===== src/rtl/ship_placer_pkg.sv =====
// Shared types and helpers for the fleet-setup placement controller.
package ship_placer_pkg;

  localparam logic [1:0] NORTH = 2'd0;
  localparam logic [1:0] EAST  = 2'd1;
  localparam logic [1:0] SOUTH = 2'd2;
  localparam logic [1:0] WEST  = 2'd3;

  typedef enum logic [2:0] {
    StIdle,
    StEdit,
    StCheck,
    StWrite,
    StNext
  } state_t;

  // Length codes: a ship covers code+1 tiles.
  function automatic logic [2:0] ship_len(input logic [2:0] idx);
    logic [2:0] len;
    case (idx)
      3'd0:    len = 3'd4;
      3'd1:    len = 3'd3;
      3'd2:    len = 3'd2;
      3'd3:    len = 3'd2;
      default: len = 3'd1;
    endcase
    return len;
  endfunction

  function automatic logic [7:0] pack_cursor(input logic [3:0] x, input logic [3:0] y);
    return {x, y};
  endfunction

  function automatic logic [3:0] cursor_x(input logic [7:0] c);
    return c[7:4];
  endfunction

  function automatic logic [3:0] cursor_y(input logic [7:0] c);
    return c[3:0];
  endfunction

endpackage


===== src/rtl/ship_placer_tile_step.sv =====
// Combinational tile walker: anchor + k steps toward orientation, with a board-bounds flag.
module tile_step
  import ship_placer_pkg::*;
#(
  parameter int unsigned GRID = 10
) (
  input  logic        [7:0] anchor,
  input  logic        [1:0] orientation,
  input  logic        [2:0] k,
  output logic signed [4:0] x,
  output logic signed [4:0] y,
  output logic              in_bounds
);

  localparam logic signed [4:0] MaxCoord = 5'(GRID - 1);

  logic signed [4:0] ax, ay, dk;

  always_comb begin
    ax = $signed({1'b0, cursor_x(anchor)});
    ay = $signed({1'b0, cursor_y(anchor)});
    dk = $signed({2'b00, k});
    x  = ax;
    y  = ay;
    unique case (orientation)
      NORTH:   y = ay - dk;
      EAST:    x = ax + dk;
      SOUTH:   y = ay + dk;
      default: x = ax - dk;
    endcase
    in_bounds = (x >= 5'sd0) && (x <= MaxCoord) && (y >= 5'sd0) && (y <= MaxCoord);
  end

endmodule


===== src/rtl/ship_placer.sv =====
// Fleet placement controller: cursor editing, bounds/overlap check, tile commit.
// Define SHIP_PLACER_WRAP_EN to make cursor moves wrap around the board edges.
module ship_placer
  import ship_placer_pkg::*;
#(
  parameter int unsigned GRID   = 10,
  parameter int unsigned NSHIPS = 5
) (
  input  logic       clk,
  input  logic       rst,
  input  logic       start,
  input  logic       btn_up,
  input  logic       btn_down,
  input  logic       btn_left,
  input  logic       btn_right,
  input  logic       btn_rotate,
  input  logic       btn_place,
  output logic [7:0] cursor,
  output logic [1:0] orientation,
  output logic [2:0] length,
  output logic       active,
  output logic       invalid,
  output logic       done,
  output logic [7:0] occ_addr,
  input  logic       occ_rd_data,
  output logic       occ_we,
  output logic [2:0] occ_wr_data
);

  localparam logic [3:0] LastCoord = 4'(GRID - 1);
  localparam logic [2:0] LastShip  = 3'(NSHIPS - 1);
`ifdef SHIP_PLACER_WRAP_EN
  localparam logic WrapEn = 1'b1;
`else
  localparam logic WrapEn = 1'b0;
`endif

  state_t     state_q, state_d;
  logic [7:0] cursor_q, cursor_d;
  logic [1:0] orientation_q, orientation_d;
  logic [2:0] length_q, length_d;
  logic [2:0] idx_q, idx_d;
  logic [2:0] cnt_q, cnt_d;
  logic       hit_q, hit_d;
  logic       active_q, active_d;
  logic       invalid_q, invalid_d;
  logic       done_q, done_d;
  logic       occ_we_q, occ_we_d;
  logic [7:0] occ_addr_q, occ_addr_d;
  logic [2:0] wr_data_q, wr_data_d;

  // One stepper serves both checks: end tile while editing, next walk tile otherwise.
  logic        [2:0] step_k;
  logic signed [4:0] step_x, step_y;
  logic              step_ok;
  logic        [7:0] step_addr;
  logic              unused_sign;

  assign step_k      = (state_q == StEdit) ? length_q : cnt_q + 3'd1;
  assign step_addr   = pack_cursor(step_x[3:0], step_y[3:0]);
  assign unused_sign = step_x[4] ^ step_y[4];

  tile_step #(
    .GRID(GRID)
  ) u_tile_step (
    .anchor     (cursor_q),
    .orientation(orientation_q),
    .k          (step_k),
    .x          (step_x),
    .y          (step_y),
    .in_bounds  (step_ok)
  );

  logic [3:0] cx, cy;
  assign cx = cursor_x(cursor_q);
  assign cy = cursor_y(cursor_q);

  always_comb begin
    state_d       = state_q;
    cursor_d      = cursor_q;
    orientation_d = orientation_q;
    length_d      = length_q;
    idx_d         = idx_q;
    cnt_d         = cnt_q;
    hit_d         = hit_q;
    active_d      = active_q;
    invalid_d     = 1'b0;
    done_d        = 1'b0;
    occ_we_d      = 1'b0;
    occ_addr_d    = occ_addr_q;
    wr_data_d     = wr_data_q;

    unique case (state_q)
      StIdle: begin
        if (start) begin
          active_d      = 1'b1;
          idx_d         = 3'd0;
          cursor_d      = 8'h00;
          orientation_d = EAST;
          length_d      = ship_len(3'd0);
          wr_data_d     = 3'd1;
          state_d       = StEdit;
        end
      end
      StEdit: begin
        if (btn_place) begin
          if (!step_ok) begin
            invalid_d = 1'b1;
          end else begin
            state_d    = StCheck;
            cnt_d      = 3'd0;
            hit_d      = 1'b0;
            occ_addr_d = cursor_q;
          end
        end else if (btn_rotate) begin
          orientation_d = orientation_q + 2'd1;
        end else if (btn_up) begin
          cursor_d = pack_cursor(cx, (cy == 4'd0) ? (WrapEn ? LastCoord : cy) : cy - 4'd1);
        end else if (btn_down) begin
          cursor_d = pack_cursor(cx, (cy == LastCoord) ? (WrapEn ? 4'd0 : cy) : cy + 4'd1);
        end else if (btn_left) begin
          cursor_d = pack_cursor((cx == 4'd0) ? (WrapEn ? LastCoord : cx) : cx - 4'd1, cy);
        end else if (btn_right) begin
          cursor_d = pack_cursor((cx == LastCoord) ? (WrapEn ? 4'd0 : cx) : cx + 4'd1, cy);
        end
      end
      StCheck: begin
        // Read data trails the address by one cycle, so cnt=0 has nothing to sample yet.
        if (cnt_q != 3'd0) hit_d = hit_q | occ_rd_data;
        if (cnt_q == length_q + 3'd1) begin
          if (hit_d) begin
            invalid_d = 1'b1;
            state_d   = StEdit;
          end else begin
            state_d    = StWrite;
            cnt_d      = 3'd0;
            occ_we_d   = 1'b1;
            occ_addr_d = cursor_q;
          end
        end else begin
          cnt_d = cnt_q + 3'd1;
          if (cnt_q != length_q) occ_addr_d = step_addr;
        end
      end
      StWrite: begin
        if (cnt_q == length_q) begin
          state_d = StNext;
        end else begin
          cnt_d      = cnt_q + 3'd1;
          occ_we_d   = 1'b1;
          occ_addr_d = step_addr;
        end
      end
      StNext: begin
        if (idx_q == LastShip) begin
          done_d   = 1'b1;
          active_d = 1'b0;
          state_d  = StIdle;
        end else begin
          idx_d         = idx_q + 3'd1;
          cursor_d      = 8'h00;
          orientation_d = EAST;
          length_d      = ship_len(idx_q + 3'd1);
          wr_data_d     = idx_q + 3'd2;
          state_d       = StEdit;
        end
      end
      default: state_d = StIdle;
    endcase
  end

  always_ff @(posedge clk) begin
    if (rst) begin
      state_q       <= StIdle;
      cursor_q      <= 8'h00;
      orientation_q <= EAST;
      length_q      <= ship_len(3'd0);
      idx_q         <= 3'd0;
      cnt_q         <= 3'd0;
      hit_q         <= 1'b0;
      active_q      <= 1'b0;
      invalid_q     <= 1'b0;
      done_q        <= 1'b0;
      occ_we_q      <= 1'b0;
      occ_addr_q    <= 8'h00;
      wr_data_q     <= 3'd1;
    end else begin
      state_q       <= state_d;
      cursor_q      <= cursor_d;
      orientation_q <= orientation_d;
      length_q      <= length_d;
      idx_q         <= idx_d;
      cnt_q         <= cnt_d;
      hit_q         <= hit_d;
      active_q      <= active_d;
      invalid_q     <= invalid_d;
      done_q        <= done_d;
      occ_we_q      <= occ_we_d;
      occ_addr_q    <= occ_addr_d;
      wr_data_q     <= wr_data_d;
    end
  end

  assign cursor      = cursor_q;
  assign orientation = orientation_q;
  assign length      = length_q;
  assign active      = active_q;
  assign invalid     = invalid_q;
  assign done        = done_q;
  assign occ_addr    = occ_addr_q;
  assign occ_we      = occ_we_q;
  assign occ_wr_data = wr_data_q;

endmodule


===== config.mk =====
export PLATFORM = ihp-sg13g2
export DESIGN_NAME = ship_placer
export DESIGN_NICKNAME = d
export VERILOG_FILES = /design/src/rtl/ship_placer_pkg.sv /design/src/rtl/ship_placer_tile_step.sv /design/src/rtl/ship_placer.sv
export SDC_FILE = /design/constraint.sdc
export NUM_CORES = 1
export LEC_CHECK = 0
export ABC_AREA = 1
export BUFFER_PORTS_ARGS = -buffer_cell sg13g2_buf_2
export CAP_MARGIN = 15
export CELL_PAD_IN_SITES_DETAIL_PLACEMENT = 1
export CELL_PAD_IN_SITES_GLOBAL_PLACEMENT = 1
export CORE_MARGIN = 25
export CORE_UTILIZATION = 48
export DETAILED_ROUTE_END_ITERATION = 8
export GPL_ROUTABILITY_DRIVEN = 1
export PLACE_DENSITY_LB_ADDON = 0.1
export SETUP_SLACK_MARGIN = 0.1
export SYNTH_ARGS = -nofsm -noshare
export SYNTH_HDL_FRONTEND = slang
export SYNTH_SLANG_ARGS = --single-unit

===== constraint.sdc =====
create_clock -name clk -period 3.5 [get_ports clk]
set_input_delay 0.525 -clock clk [delete_from_list [all_inputs] [get_ports clk]]
set_output_delay 0.525 -clock clk [all_outputs]
set_load 0.02 [all_outputs]

## Yosys cells after proc, flatten, opt, wreduce, memory -nomap -nowiden

Cells that the tools add are included.

| storage, ports and cells | value |
|---|---|
| memory bits (writable) | 0 |
| word-level logic and storage cells | 163 |
| memory bits (read-only) | 0 |
| output and inout bits | 28 |
| register bits after elaboration | 38 |
| bits in latches | 0 |
| memories kept | 0 |

| operators by class | value |
|---|---|
| divide/modulo/power cells | 0 |
| multiplexer cells | 69 |
| $lt $le $gt $ge | 4 |
| shift-type cells | 0 |
| reductions and logical operators | 25 |
| $mul | 0 |
| equality and inequality tests | 36 |
| bitwise logic cells | 2 |
| add/subtract/negate cells | 13 |

Operator list:

| kind | number |
|---|---|
| two-way mux 8 bit | 14 |
| two-way mux 3 bit | 16 |
| one-hot mux 8 bit (3 select lines) | 2 |
| inequality test 2 bit (second input constant) | 13 |
| inequality test 3 bit (second input constant) | 8 |
| one-hot mux 5 bit (2 select lines) | 2 |
| one-hot mux 3 bit (2 select lines) | 3 |
| one-hot mux 3 bit (3 select lines) | 2 |
| two-way mux 4 bit | 4 |
| two-way mux 1 bit | 15 |
| one-hot mux 3 bit (5 select lines) | 1 |
| AND reduction 5 bit | 3 |
| == test 3 x 2 -> 1 bit (second input constant) | 4 |
| adder 4 x 3 -> 5 bit | 2 |
| greater-or-equal comparator 5 x 1 -> 1 bit (second input constant) | 2 |
| less-or-equal comparator 5 bit (second input constant) | 2 |
| two-way mux 2 bit | 5 |
| AND reduction 10 bit | 1 |
| subtractor 4 x 3 -> 5 bit | 2 |
| adder 3 x 1 -> 3 bit (second input constant) | 3 |
| AND reduction 3 bit | 3 |
| nonzero test 3 bit | 3 |
| adder 4 x 1 -> 4 bit (second input constant) | 2 |
| == test 4 bit (second input constant) | 2 |
| other kinds (21) | 35 |

## Depth between registers and ports, before layout

Gate-level depths: netlist (run 1).

| depth | value |
|---|---|
| depth after elaboration | 11 |
| depth in mapped cells | 24 |
| gate-level depth less buffers | 23 |

## By module

From an unflattened synthesis (run 1), not the netlist that was laid out.

| unflattened totals | value |
|---|---|
| cells, all modules | 440 |
| area total of the unflattened synthesis | 5345.1 µm² |

By module, submodules not included:

| module | sequential area each (µm²) | times used | area each (µm²) | cells an instance |
|---|---|---|---|---|
| ship_placer | 1861.6 | 1 | 4336.3 | 330 |
| tile_step | 0.0 | 1 | 1008.8 | 110 |

## Worst setup path after synthesis (run 1)

Ideal clock, no wire load.

| timing | value |
|---|---|
| path kind | register to register |
| start | reg state_q[2] |
| end | reg occ_addr_q[5], in the netlist occ_addr[5] |
| slack | 1608 ps |
| clock period less this slack | 1892 ps |
| buffers on the path | 2 |
| cell stages (with the launch flop) | 24 |
| arrival time | 1772 ps |
| data required time | 3380 ps |
| cells stage by stage | dfrbpq_1 > inv_4 > nand3_1 > buf_4 > a21oi_2 > or2_1 > and2_2 > nand2_2 > nand2_1 > nand2_2 > nand2_2 > nand3_1 > nand2_1 > inv_2 > nand2_1 > nand2_2 > a21oi_2 > nand3_1 > nand2_2 > buf_8 > nand3_1 > nand2_1 > nand2_1 > nor2b_1 |

| between the ends | value |
|---|---|
| longest elaborated chain between the ends | 10 |
| elaborated cells on any way between the ends | 28 |

Ends and longest elaborated chain:

| element | RTL line | RTL |
|---|---|---|
| start: declaration | ship_placer.sv:38 | `state_t state_q, state_d;` |
| start signal: assignment | ship_placer.sv:174 | `state_q <= StIdle;` |
| start signal: assignment | ship_placer.sv:188 | `state_q <= state_d;` |
| == test 3 x 1 -> 1 bit | ship_placer.sv:59, ship_placer.sv:93 |  |
| two-way mux 3 bit | ship_placer.sv:59 | `assign step_k = (state_q == StEdit) ? length_q : cnt_q + 3'd1;` |
| subtractor 4 x 3 -> 5 bit or adder 4 x 3 -> 5 bit (tied branches) | ship_placer_tile_step.sv:29, ship_placer_tile_step.sv:27 |  |
| one-hot mux 5 bit (2 select lines) | ship_placer_tile_step.sv:25 | `unique case (orientation)` |
| greater-or-equal comparator 5 x 1 -> 1 bit or less-or-equal comparator 5 bit (tied branches) | ship_placer_tile_step.sv:31 | `in_bounds = (x >= 5'sd0) && (x <= MaxCoord) && (y >= 5'sd0) && (y <= MaxCoord);` |
| logical AND 1 bit (3 in a row) | ship_placer_tile_step.sv:31 |  |
| inequality test 2 bit (no source line) | -- |  |
| AND reduction 6 bit (no source line) | -- |  |
| end signal: assignment | ship_placer.sv:199 | `occ_addr_q <= occ_addr_d;` |
| end: declaration | ship_placer.sv:49 | `logic [7:0] occ_addr_q, occ_addr_d;` |

Parallel ways exist; a longest one is shown, timed or not. The select of a mux whose other input is x is not followed.
A chain may end at the register's enable or synchronous reset.

## Worst setup path after layout (run 1)

| timing | value |
|---|---|
| start | reg state_q[2] |
| end | reg cnt_q[1] |

| between the ends | value |
|---|---|
| longest elaborated chain between the ends | 10 |
| elaborated cells on any way between the ends | 24 |

Ends and longest elaborated chain:

| element | RTL line | RTL |
|---|---|---|
| == test 3 x 1 -> 1 bit | ship_placer.sv:59, ship_placer.sv:93 |  |
| two-way mux 3 bit | ship_placer.sv:59 |  |
| subtractor 4 x 3 -> 5 bit or adder 4 x 3 -> 5 bit (tied branches) | ship_placer_tile_step.sv:29, ship_placer_tile_step.sv:27 |  |
| one-hot mux 5 bit (2 select lines) | ship_placer_tile_step.sv:25 |  |
| greater-or-equal comparator 5 x 1 -> 1 bit or less-or-equal comparator 5 bit (tied branches) | ship_placer_tile_step.sv:31 |  |
| logical AND 1 bit (3 in a row) | ship_placer_tile_step.sv:31 |  |
| inequality test 2 bit (no source line) | -- |  |
| AND reduction 5 bit (no source line) | -- |  |
| end signal: assignment | ship_placer.sv:193 | `cnt_q <= cnt_d;` |
| end: declaration | ship_placer.sv:43 | `logic [2:0] cnt_q, cnt_d;` |

Parallel ways exist; a longest one is shown, timed or not.

==> reports/summary.md, run 1 <==
The run finished with clean final reports. The highest clock rate is 0.392 GHz, and the number of top-level pins is 38. Across the routed clock network, the largest skew measured is 11.9 ps. After detailed routing, the average wire length per cell comes to 22.6 µm. For the total core area, the log shows 10500 µm². The fraction of power spent switching nets was 41.2%.

After technology mapping, the gate count stands at 430. The logs give 0 for the number of max-capacitance violations reported and 33 for the number of distinct standard cells referenced by the synthesized netlist. Counting tap cells, the placed design contains a total of 503 instances. In this run, synthesis produced a sequential element count of 38.

OpenSTA, run right after detailed placement, puts the worst setup slack at 1000 ps. Dividing the final minimum period by the clock period gives 73.0%. The detail route stage leaves a number of antenna-violating nets equal to 0. The share of synthesized area in the top cell type comes to 36.1%. The logs give 6.85% for the global-route usage over all layers and 89.9% for the max-slew headroom at the worst pin. The post-route setup TNS was 0 ps. By count the netlist is led by sg13g2_nand2_1 (93), sg13g2_nor2_1 (53), sg13g2_inv_1 (51). STA puts the critical path data required time at 3610 ps. Transition time at the pin with the least slew margin: 253 ps. The class of the worst hold path was reg -> reg. The kind of critical path was reg -> reg. The height of the die is 154 µm.

The first global-routing pass estimated 18600 µm of wire. The tools report the post-synthesis sequential area ratio as 36.1%. The cell class contributing the biggest share of worst-path delay was simple AND/OR/NAND/NOR gates. Warning count from the yosys run: 1. Relative to the synthesized area, the layout overhead comes to 13.5%. Clock-pin slew was measured on the worst setup and hold paths at 40 ps. In this run the tool buffered the top-level ports with 37 buffer cells. The internal portion of the total power is 0.00120 W. Placer's final routability congestion estimate: 0.481. The most used flip-flop cell after synthesis was sg13g2_dfrbpq_1. Fill cells in the final layout number 835.

The horizontal die dimension was 154 µm; the count of hold-fix buffers inserted at cts was 0. The number of buffers and inverters on the critical path was 4; the pin count of the biggest net entering global routing was 9. The first routing iteration left 213 violations. The number of failing hold endpoints at the final stage came out at 0. For this configuration, the core starts out at a cell density of 49.1%.

Excluding fillers, the count of instances in the completed layout stands at 514. Number of buffers on the longest clock path: 2. The number of design rule violations left after detail routing was 0. After synthesis, the cell types taking the most area are sg13g2_dfrbpq_1 (36%), sg13g2_nand2_1 (13%), sg13g2_nor2_1 (7.5%). The area of the die was 23600 µm². Yosys instantiated no cell more often than sg13g2_nand2_1.

Maximum fanout encountered on the critical timing path: 8. CTS built an H-tree with a depth of 3. Among all stages on the critical path, the largest delay is contributed by sg13g2_dfrbpq_1. The run gives 0 as the number of antenna violations at the first check in global routing. For this design the ratio of total power to cell area is 348 nW/µm². The number of core rows was 27. Using the TritonRoute via totals, the vias-per-cell ratio works out to 5.67. TritonCTS built the clock tree. The number of search-and-repair iterations in the first detailed-routing pass came out at 4.

The max-fanout violation count is 0, and the cell area after synthesis is 5150 µm². The tree is rooted in a sg13g2_buf_4. Across all setup checks in the final design, the least slack found is 946 ps. The number of gates resized after CTS was 0.

The clock period could shrink to 2550 ps. The run gives 250 nW as the reported leakage power. The logs give 0 for the overall overflow remaining after global route and 0 for the number of well taps. The final layout contains 524 nets.

The routed layout has 2914 vias. For this design the total switching power over the nets is 0.000837 W. The via count of the first global-routing pass is 2954.

Combinational cells account for 50.3% of the total power. The tree built by TritonCTS fans out to 38 sinks. The register-to-register setup slack came out at 950 ps. Setup repair after global routing left no endpoint under its margin.

The worst setup path is captured at a register. The later pin in the worst-skew pair is clocked with a latency of 240 ps. Across the VDD grid, the largest voltage drop is 7510 µV. The final-report max-slew violation count is 0. Detailed placement ended at an HPWL of 9420 µm.

The number of antenna diodes in the final layout is 0. The critical path goes through inv_4, nand3_1, buf_1, nand2_1, nand2_1, nand2_2, or2_1, and2_2, nand2_2, nand2_1, nand2_2, nand2_2, nand3_1, nand2_1, inv_2, nand2_1, nand2_2, a21oi_2, nand3_1, nand2_2, buf_1, nand4_1, nand2_1, nor2b_1. The share of layout cells above drive strength 1 is 12.8%. The tools report the arrival time at the worst endpoint as 2670 ps. After detailed routing, the total wire length is 11600 µm.

The tools report the launching element type of the critical path as a register. The total CTS buffers was 9. The clock network fraction of design power came out at 10.0%.

Post-CTS timing repair inserted 0 buffers for setup. On the worst path, the slowest cell contributes a delay of 230 ps. The largest area contributor in the synthesized netlist is sg13g2_dfrbpq_1.

The post-synthesis area per instance was 12.0 µm²; the sequential group share of total power was 39.7%. Setup violations remaining at the end of the flow were counted as 0.
[cell usage in the layout (no fill, tap or decap), types with 2 or more instances in the layout]
cell / netlist / layout
sg13g2_dfrbpq_1: 38 / 38
sg13g2_buf_4: 3 / 9
sg13g2_nand2b_1: 10 / 10
sg13g2_a22oi_1: 4 / 4
sg13g2_and2_1: 2 / 2
sg13g2_nand3b_1: 2 / 2
sg13g2_inv_1: 51 / 53
sg13g2_nand3_1: 39 / 39
sg13g2_buf_2: 3 / 37
sg13g2_a21oi_2: 3 / 3
sg13g2_xor2_1: 5 / 5
sg13g2_nand4_1: 10 / 10
sg13g2_o21ai_1: 27 / 27
sg13g2_tiehi: 1 / 38
sg13g2_nor2_1: 53 / 53
sg13g2_buf_1: 7 / 13
sg13g2_nor3_1: 4 / 4
sg13g2_nand2_2: 9 / 9
sg13g2_nand2_1: 93 / 93
sg13g2_inv_2: 3 / 3
sg13g2_a21oi_1: 34 / 34
sg13g2_nor2b_1: 9 / 9
sg13g2_a21o_1: 3 / 3
sg13g2_xnor2_1: 8 / 8
[path summary, 6_finish.rpt]
kind,startpoint,to,depth (start not counted)
setup / recovery,state_q[2]$_SDFFE_PP0P_,cnt_q[1]$_SDFFE_PP0P_,24
hold / removal,occ_wr_data[1]$_SDFFE_PP0P_,occ_wr_data[1]$_SDFFE_PP0P_,2
setup reg to reg,state_q[2]$_SDFFE_PP0P_,cnt_q[1]$_SDFFE_PP0P_,24
hold reg to reg,occ_wr_data[1]$_SDFFE_PP0P_,occ_wr_data[1]$_SDFFE_PP0P_,2
[state kept, by name, indices dropped and copies added, names as in the netlist, 2 cells and up]
register and count:
cursor 8, occ_addr 8, cnt_q 3, idx_q 3
length 3, occ_wr_data 3, state_q 3, orientation 2
[cells by family after synthesis]
group	Yosys count	synth area share, %
other cells	1	0.141
flops	38	36.1
compound gates	72	13.5
simple gates	237	37.8
xor+xnor	13	3.66
buf+inv	69	8.84
[layer usage]
| layer | GRT usage (%) | wire length, µm | part of all wire, % | up-vias |
|---|---|---|---|---|
| Metal1 | - | - | - | 1542 |
| Metal2 | 18.7 | 6470 | 56 | 1313 |
| Metal3 | 9.76 | 4770 | 41 | 59 |
| Metal4 | 0 | 362 | 3.1 | 0 |
| Metal5 | 0 | 0 | 0 | - |
[cell type report]
type                    instances  area [µm²]  area share, %
clock buffers                   9         131           2.23
inverters                      55         310           5.31
repair buffers                 50         430           7.36
flip-flops and latches         38        1860           31.8
clock inverters                 2        10.9          0.186
tie cells                      38         276           4.72
multi-input cells             322        2830           48.4
[stage by stage]
stage / util [%] / cell area (µm²) / total power [W] / hold slack (ps)
finish: 55.8 / 5850 / 0.00203 / 310
global route: 55.8 / 5850 / 0.00220 / 335
CTS: 55.8 / 5850 / 0.00204 / 314
detailed placement: 54.4 / 5700 / 0.00183 / 299
global placement: 54.4 / 5700 / 0.00179 / 294
floorplan: - / 5420 / 0.00157 / 280
[worst reg2reg max path: cells and delay by family (launching register included)]
| family | cells | stage delay [ps] |
|---|---|---|
| buffers and inverters | 4 | 460 |
| and+or+nand+nor | 19 | 1670 |
| AOI/OAI and AO/OA | 1 | 70 |
| DFF | 1 | 230 |
[power by group through the flow]
stage	logic, W	registers, W	clock network, W
after global placement	0.000978	0.000812	0
after global routing	0.00115	0.000816	0.000230
after floorplan	0.000742	0.000829	0
final	0.00102	0.000806	0.000204
after detailed placement	0.00101	0.000814	0
after CTS	0.00102	0.000807	0.000213
No activity file was read; power rests on OpenSTA's default activity.
==> run 2, diff against run 1 <==
--- a/config.mk
+++ b/config.mk
@@ -11,7 +11,7 @@
 export CELL_PAD_IN_SITES_DETAIL_PLACEMENT = 1
 export CELL_PAD_IN_SITES_GLOBAL_PLACEMENT = 1
 export CORE_MARGIN = 25
-export CORE_UTILIZATION = 48
+export CORE_UTILIZATION = 45
 export DETAILED_ROUTE_END_ITERATION = 8
 export GPL_ROUTABILITY_DRIVEN = 1
 export PLACE_DENSITY_LB_ADDON = 0.1
==> constraint.sdc (replaced) <==
create_clock -name clk -period 2.4 [get_ports clk]
set_input_delay 0.36 -clock clk [delete_from_list [all_inputs] [get_ports clk]]
set_output_delay 0.36 -clock clk [all_outputs]
set_load 0.02 [all_outputs]
==> reports/summary.md, run 2 (synthesis gave the netlist of run 1 again) <==
The number of antenna violations at the first check in global routing is 0, and the highest clock rate is 0.421 GHz. Summed over all nets, wire length on Metal4 after detailed routing comes to 593 µm. For the number of antenna diodes, the log shows 0.

Compared with the post-synthesis result, the final layout area differs by 23.6%. STA classifies the critical path startpoint as a register. In this run the critical register-to-register path is launched from state_q[0]$_SDFFE_PP0P_. Global routing consumed, over all layers together, 7.05% of the routing resources.

For the total power consumption of the routed design, the log shows 0.00339 W. The count of buffers added on input and output ports is 37. The final route contains 3182 vias. Max-fanout violation count: 0. Startpoint of the lowest-slack hold path: rst.

During I/O placement, the number of pins put on the boundary was 38. Of all nets on the critical path, the largest fanout is 8. The required time of the worst setup path was 2520 ps; the area of the die was 24600 µm². The number of nets in the layout was 563. Measured along the y axis, the die boundary spans 157 µm. The final-report max-slew violation count came out at 0. The number of clock buffers added by TritonCTS is 9. The tools report the cell at the root of the clock tree as sg13g2_buf_4.

For the placer's final routability congestion estimate, the log shows 0.489. For the initial standard-cell utilization of the core, the log shows 47.6%. Summed over all layers, the global routing overflow is 0. Once detail routing completed, the nets flagged for antenna violations numbered 0.

The number of cells after detailed placement came out at 506. Setup violations remaining at the end of the flow were counted as 0. The run gives 0 as the count of hold-fix buffers inserted at cts.

Once routing completed, OpenROAD measured the worst setup slack at 26.7 ps. In the layout the commonest cells are sg13g2_nand2_1 (76), sg13g2_inv_1 (53), sg13g2_nor2_1 (49). The register-to-register setup slack is 30 ps.

The run finished with clean final reports. The detail-routed via count per cell came out at 5.75. Entering global routing, the biggest net connects 9 pins. The routed design uses 5230 µm of Metal3 wire. Measured along the x axis, the die boundary spans 157 µm.

Via count of the first global-routing pass: 3140. Data arrives at the worst endpoint at 2490 ps. The critical path is of the reg -> reg type. STA classifies the critical path endpoint as a register. The routed length on Metal2 is 7300 µm, and the number of failing hold endpoints at the final stage is 0. For this block, the initial DRC count from the detailed router was 207. Across the run, the number of max-cap violations was 0.

Dividing the detail-routed wire length by the instance count gives 23.7 µm. For the finished layout, the period the worst path requires is 2370 ps. Headroom to the max-slew limit came out at 88.3%. TritonCTS built the clock tree.

For the total wirelength of the detailed-routed design, the log shows 13100 µm. The tools report the number of H-tree levels as 3. Clock skew on the completed layout was measured at 10.3 ps. For this design the static power due to leakage is 240 nW. The portion of the clock cycle consumed by the worst path in the final layout is 98.9%, and the worst-skew pair later-pin latency is 230 ps. The clock sink count is 38, and the number of design rule violations left after detail routing is 0.

The first TritonRoute pass finished after 5 iterations. The number of core rows is 27, and the first-pass GRT wire length is 19600 µm. The number of buffers on the longest clock path is 2, and the post-DP HPWL is 9630 µm. The terminus of the critical flop-to-flop path is occ_addr[1]$_SDFFE_PP0P_. The worst hold path belongs to the class in -> reg. The number of cells on the worst hold path was 2. After clock tree synthesis, the clock-pin slew on the worst setup and hold paths is 40 ps. For this design the ratio of total power to cell area is 532 nW/µm². Setup repair after global routing could not meet its margin everywhere. Transition time at the pin with the least slew margin: 293 ps. Across the VDD grid, the largest voltage drop is 5860 µV. In the final layout, the share of cells above drive strength 1 is 19.3%. The total core area is 10800 µm².

The highest routed metal layer is Metal4. The depth of the most critical reg-to-reg path came out at 23. For hold timing, the worst endpoint is occ_wr_data[2]$_SDFFE_PP0P_. The leading cell type in the layout, fill and taps excluded is sg13g2_nand2_1.

Adding up every negative setup slack in the final design gives 0 ps. The pre-CTS setup slack is 6.69 ps, and the number of standard cells in the final layout excluding fillers is 553. During tapcell insertion the tool placed 0 well taps.
## run 2: critical path: stages (launching register included)
cell,delay [ps]
sg13g2_dfrbpq_2,220
sg13g2_inv_2,70
sg13g2_nor3_2,170
sg13g2_buf_2,130
sg13g2_nand2_2,50
sg13g2_nand2_2,40
sg13g2_nand2_2,60
sg13g2_nand3_1,80
sg13g2_nand3_1,150
sg13g2_a21oi_2,130
sg13g2_nand2_2,80
sg13g2_nand3_1,70
sg13g2_nand3_1,100
sg13g2_nand2_1,70
sg13g2_nand2_2,60
sg13g2_a21oi_2,80
sg13g2_nand3_1,130
sg13g2_nand2_2,110
sg13g2_buf_1,100
sg13g2_nand2_1,70
sg13g2_nor2b_2,80
sg13g2_buf_8,100
sg13g2_nand2_1,50
sg13g2_nor2b_1,70
## run 2: per-stage QoR
step | instance area [µm²] | hold WS, ps | utilization (%)
global placement | 5730 | 291 | 52.9
global route | 6360 | 245 | 58.8
detailed placement | 5730 | 296 | 52.9
CTS | 5950 | 255 | 54.9
floorplan | 5420 | 280 | -
finish | 6360 | 264 | 58.8
## run 2: worst max path at each step
| stage | slack (ps) | start | end |
|---|---|---|---|
| global placement | 130 | state_q[2]$_SDFFE_PP0P_ | occ_addr[1]$_SDFFE_PP0P_ |
| detailed placement | 7 | state_q[2]$_SDFFE_PP0P_ | occ_addr[1]$_SDFFE_PP0P_ |
| global route | -150 | state_q[0]$_SDFFE_PP0P_ | occ_addr[1]$_SDFFE_PP0P_ |
| floorplan | 510 | state_q[2]$_SDFFE_PP0P_ | occ_addr[5]$_SDFFE_PP0P_ |
| CTS | 110 | state_q[1]$_SDFFE_PP0P_ | occ_addr[1]$_SDFFE_PP0P_ |
| finish | 30 | state_q[0]$_SDFFE_PP0P_ | occ_addr[1]$_SDFFE_PP0P_ |
## run 2: per-layer routing
layer,vias up,global-route usage [%]
Metal3,114,10.6
Metal4,0,0.0563
Metal5,-,0
Metal1,1622,-
Metal2,1446,18.4
## run 2: what timing repair did
action / in CTS / in global routing
setup buffers: 7 / 29
endpoints found under the setup margin: 9 / 13
pin swaps: 3 / 29
cloned: 0 / 0
gates resized for setup: 5 / 38
## run 2: area by class of cell
| type | instances | area, µm² |
|---|---|---|
| Fill cell | 853 | 4460 |
| Clock buffer | 9 | 131 |
| Sequential cell | 38 | 1870 |
| Clock inverter | 2 | 10.9 |
| Inverter | 55 | 314 |
| Multi-Input combinational cell | 322 | 2920 |
| Timing Repair Buffer | 89 | 844 |
| Tie cell | 38 | 276 |
## run 2: power breakdown
| part | internal, W | switching (W) |
|---|---|---|
| clock network | 0.000140 | 0.000157 |
| logic | 0.000788 | 0.00112 |
| registers | 0.00107 | 0.000107 |
| total | 0.00200 | 0.00139 |
==> run 3, diff against run 2 <==
==> constraint.sdc (replaced) <==
create_clock -name clk -period 2.46 [get_ports clk]
set_input_delay 0.369 -clock clk [delete_from_list [all_inputs] [get_ports clk]]
set_output_delay 0.369 -clock clk [all_outputs]
set_load 0.02 [all_outputs]
==> reports/summary.md, run 3 (synthesis gave the netlist of run 1 again) <==
The cell at the root of the clock tree was sg13g2_buf_4. The largest individual stage delay along the critical path comes from the cell sg13g2_dfrbpq_2. Routed wire length on Metal4: 501 µm. The worst hold path belongs to the class in -> reg.

Global-route usage over all layers: 6.88%. From left edge to right edge, the die measures 157 µm. The floorplan has 27 rows. The worst setup path is launched from a register. The max-fanout violation count was 0.

The tools report the terminus of the critical flop-to-flop path as occ_addr[2]$_SDFFE_PP0P_. Counting stages on the worst path, the most repeated cell is sg13g2_nand3_1. Tap insertion was completed with 0 tapcells. The worst setup path is of the reg -> reg kind. In the final layout, the share of cells above drive strength 1 is 16.6%.

Of all nets on the critical path, the largest fanout is 5. Entering global routing, the biggest net connects 9 pins. The wire length per cell after detailed routing was 23.0 µm; the final setup violation count was 0.

The number of buffers and inverters on the critical path is 4. Number of nets in the layout: 557. For the first-pass GRT wire length, the log shows 19100 µm. 38 I/O pins were placed. The height of the die was 157 µm; the total core area was 10800 µm². TritonCTS built the clock tree. The number of antenna diodes came out at 0. The run gives 230 ps as the worst-skew pair later-pin latency. The logs give 0 for the number of design rule violations left after detail routing and 0 for the post-route antenna net violation count.

Clock-pin slew was measured on the worst setup and hold paths at 40 ps. For this block, the initial DRC count from the detailed router was 194. The initial utilization of the core area, before any placement, comes to 47.6%. The delay of the slowest cell on the worst path works out to 210 ps.

At the worst endpoint, the arrival time is 2460 ps. The number of cells on the worst hold path was 2. Summed over all layers, the global routing overflow is 0.

Destination of the worst hold path: occ_wr_data[2]$_SDFFE_PP0P_. Cell class contributing the biggest share of worst-path delay: simple AND/OR/NAND/NOR gates. Leaving out fill and tap cells, the most frequent cell in the layout is sg13g2_nand2_1. The total vias in the final route was 3069; the worst-case vdd ir drop was 3730 µV.

The growth of design area from synthesis to finish came out at 20.4%. Setup repair after global routing could not meet its margin everywhere. The highest clock rate is 0.424 GHz, and the length of routed Metal3 wiring is 5190 µm.

The final worst setup slack came out at 102 ps. The worst setup path is captured at a register. For the final-report max-slew violation count, the log shows 0. The beginning of the worst register-to-register path is state_q[0]$_SDFFE_PP0P_. Input and output buffers added on the ports amount to 37.

Transition time at the pin with the least slew margin: 270 ps. Dividing total power by cell area gives a power density of 501 nW/µm². The tree built by TritonCTS fans out to 38 sinks. The tools report the pre-CTS setup slack as 30.6 ps.

For this design the static power due to leakage is 251 nW. Number of search-and-repair iterations in the first detailed-routing pass: 4. Buffers inserted during clock tree synthesis total 9. The total power consumption of the routed design was 0.00310 W; the post-DP HPWL was 9490 µm. The logs give 0 for the number of max-capacitance violations reported and 3032 for the via count of the first global-routing pass.

The placer's final routability congestion estimate was 0.489; the routed length on Metal2 was 6850 µm. The filler cell count is 845, and the detail-routed via count per cell is 5.61. For the number of failing hold endpoints at the final stage, the log shows 0. Utilization after layout: 57.3%. The routed design has 12600 µm of wire. The H-tree generated during clock tree synthesis spans 3 levels.

The number of antenna violations at the first check in global routing was 0. The die covers 24600 µm². The library cells used most frequently in the layout, excluding fill and tap cells, are sg13g2_nand2_1 (83), sg13g2_inv_1 (53), sg13g2_nor2_1 (51). Shortest period the worst path allows: 2360 ps. The register-to-register setup slack is 100 ps. Counting cells, the worst reg-to-reg path comes to 22. The signal on the critical path passes through inv_4, nor3_2, buf_2, nand2_2, nand2_2, nand2_2, nand3_1, nand3_1, a21oi_2, nand2_2, nand3_1, nand2_1, inv_2, nand3_1, nand3_1, nand3_1, nand2_2, buf_8, nand3_1, nand2_1, nand2_2, nor2b_1. Data on the critical path is required at its endpoint by 2560 ps. Dividing the final minimum period by the clock period gives 95.9%. The max-slew headroom at the worst pin came out at 89.2%. The number of buffers on the longest clock path is 2, and the clock tree skew after final layout is 6.48 ps. The flow ran to the end, and the final reports show no timing, DRC or antenna violations. The startpoint identified for the worst hold timing path is rst.
==> run 3: cell types whose count changed in the layout (fill, tap and decap cells not counted) <==
cell / before / now
sg13g2_buf_1: 40 / 41
sg13g2_buf_4: 13 / 10
sg13g2_buf_8: 6 / 2
sg13g2_nand2_1: 76 / 83
sg13g2_nand2_2: 26 / 19
sg13g2_nor2_1: 49 / 51
sg13g2_nor2_2: 5 / 3
==> run 3: worst max path at each step <==
stage,start,to,slack (ps),cells past startpoint
after detailed placement,state_q[2]$_SDFFE_PP0P_,occ_addr[2]$_SDFFE_PP0P_,30,22
after CTS,state_q[0]$_SDFFE_PP0P_,occ_addr[2]$_SDFFE_PP0P_,110,21
after floorplan,state_q[2]$_SDFFE_PP0P_,occ_addr[5]$_SDFFE_PP0P_,570,23
final,state_q[0]$_SDFFE_PP0P_,occ_addr[2]$_SDFFE_PP0P_,100,22
after global placement,state_q[2]$_SDFFE_PP0P_,occ_addr[2]$_SDFFE_PP0P_,180,24
after global routing,state_q[0]$_SDFFE_PP0P_,occ_addr[2]$_SDFFE_PP0P_,-150,22
==> run 3: cell type report <==
class,count,area [µm²],share of cell area (%)
multi-input combinational,322,2890,46.5
sequential,38,1870,30.2
timing repair buffer,83,713,11.5
inverter,55,314,5.06
tie,38,276,4.45
clock buffer,9,131,2.11
clock inverter,2,10.9,0.176
==> run 3: timing repair <==
action / in CTS / in global routing
endpoints found under the setup margin: 3 / 13
hold buffers: 0 / 0
setup buffers: 2 / 29
endpoints found under the hold margin: 0 / 0
pin swaps: 1 / 21
resized for setup: 2 / 25
==> run 3: through the flow <==
step	hold slack, ps	setup TNS, ps	cells	cell area, µm²
after floorplan	280	0	467	5420
after global placement	290	0	505	5720
after global routing	262	-1140	547	6200
after detailed placement	300	0	505	5720
after CTS	273	0	518	5880
final	286	0	547	6200
==> run 3: report_power, final <==
group          internal (W)  total (W)  switching (W)
clock              0.000137   0.000282       0.000145
sequential          0.00105    0.00115       0.000102
combinational      0.000648    0.00167        0.00103
==> run 3: routing by layer <==
layer | track usage, % | vias to the layer above | share of wire [%]
Metal1 | - | 1610 | -
Metal2 | 17.8 | 1382 | 54
Metal3 | 10.5 | 74 | 41
Metal4 | 0.131 | 3 | 4.0
Metal5 | 0 | - | 0.35
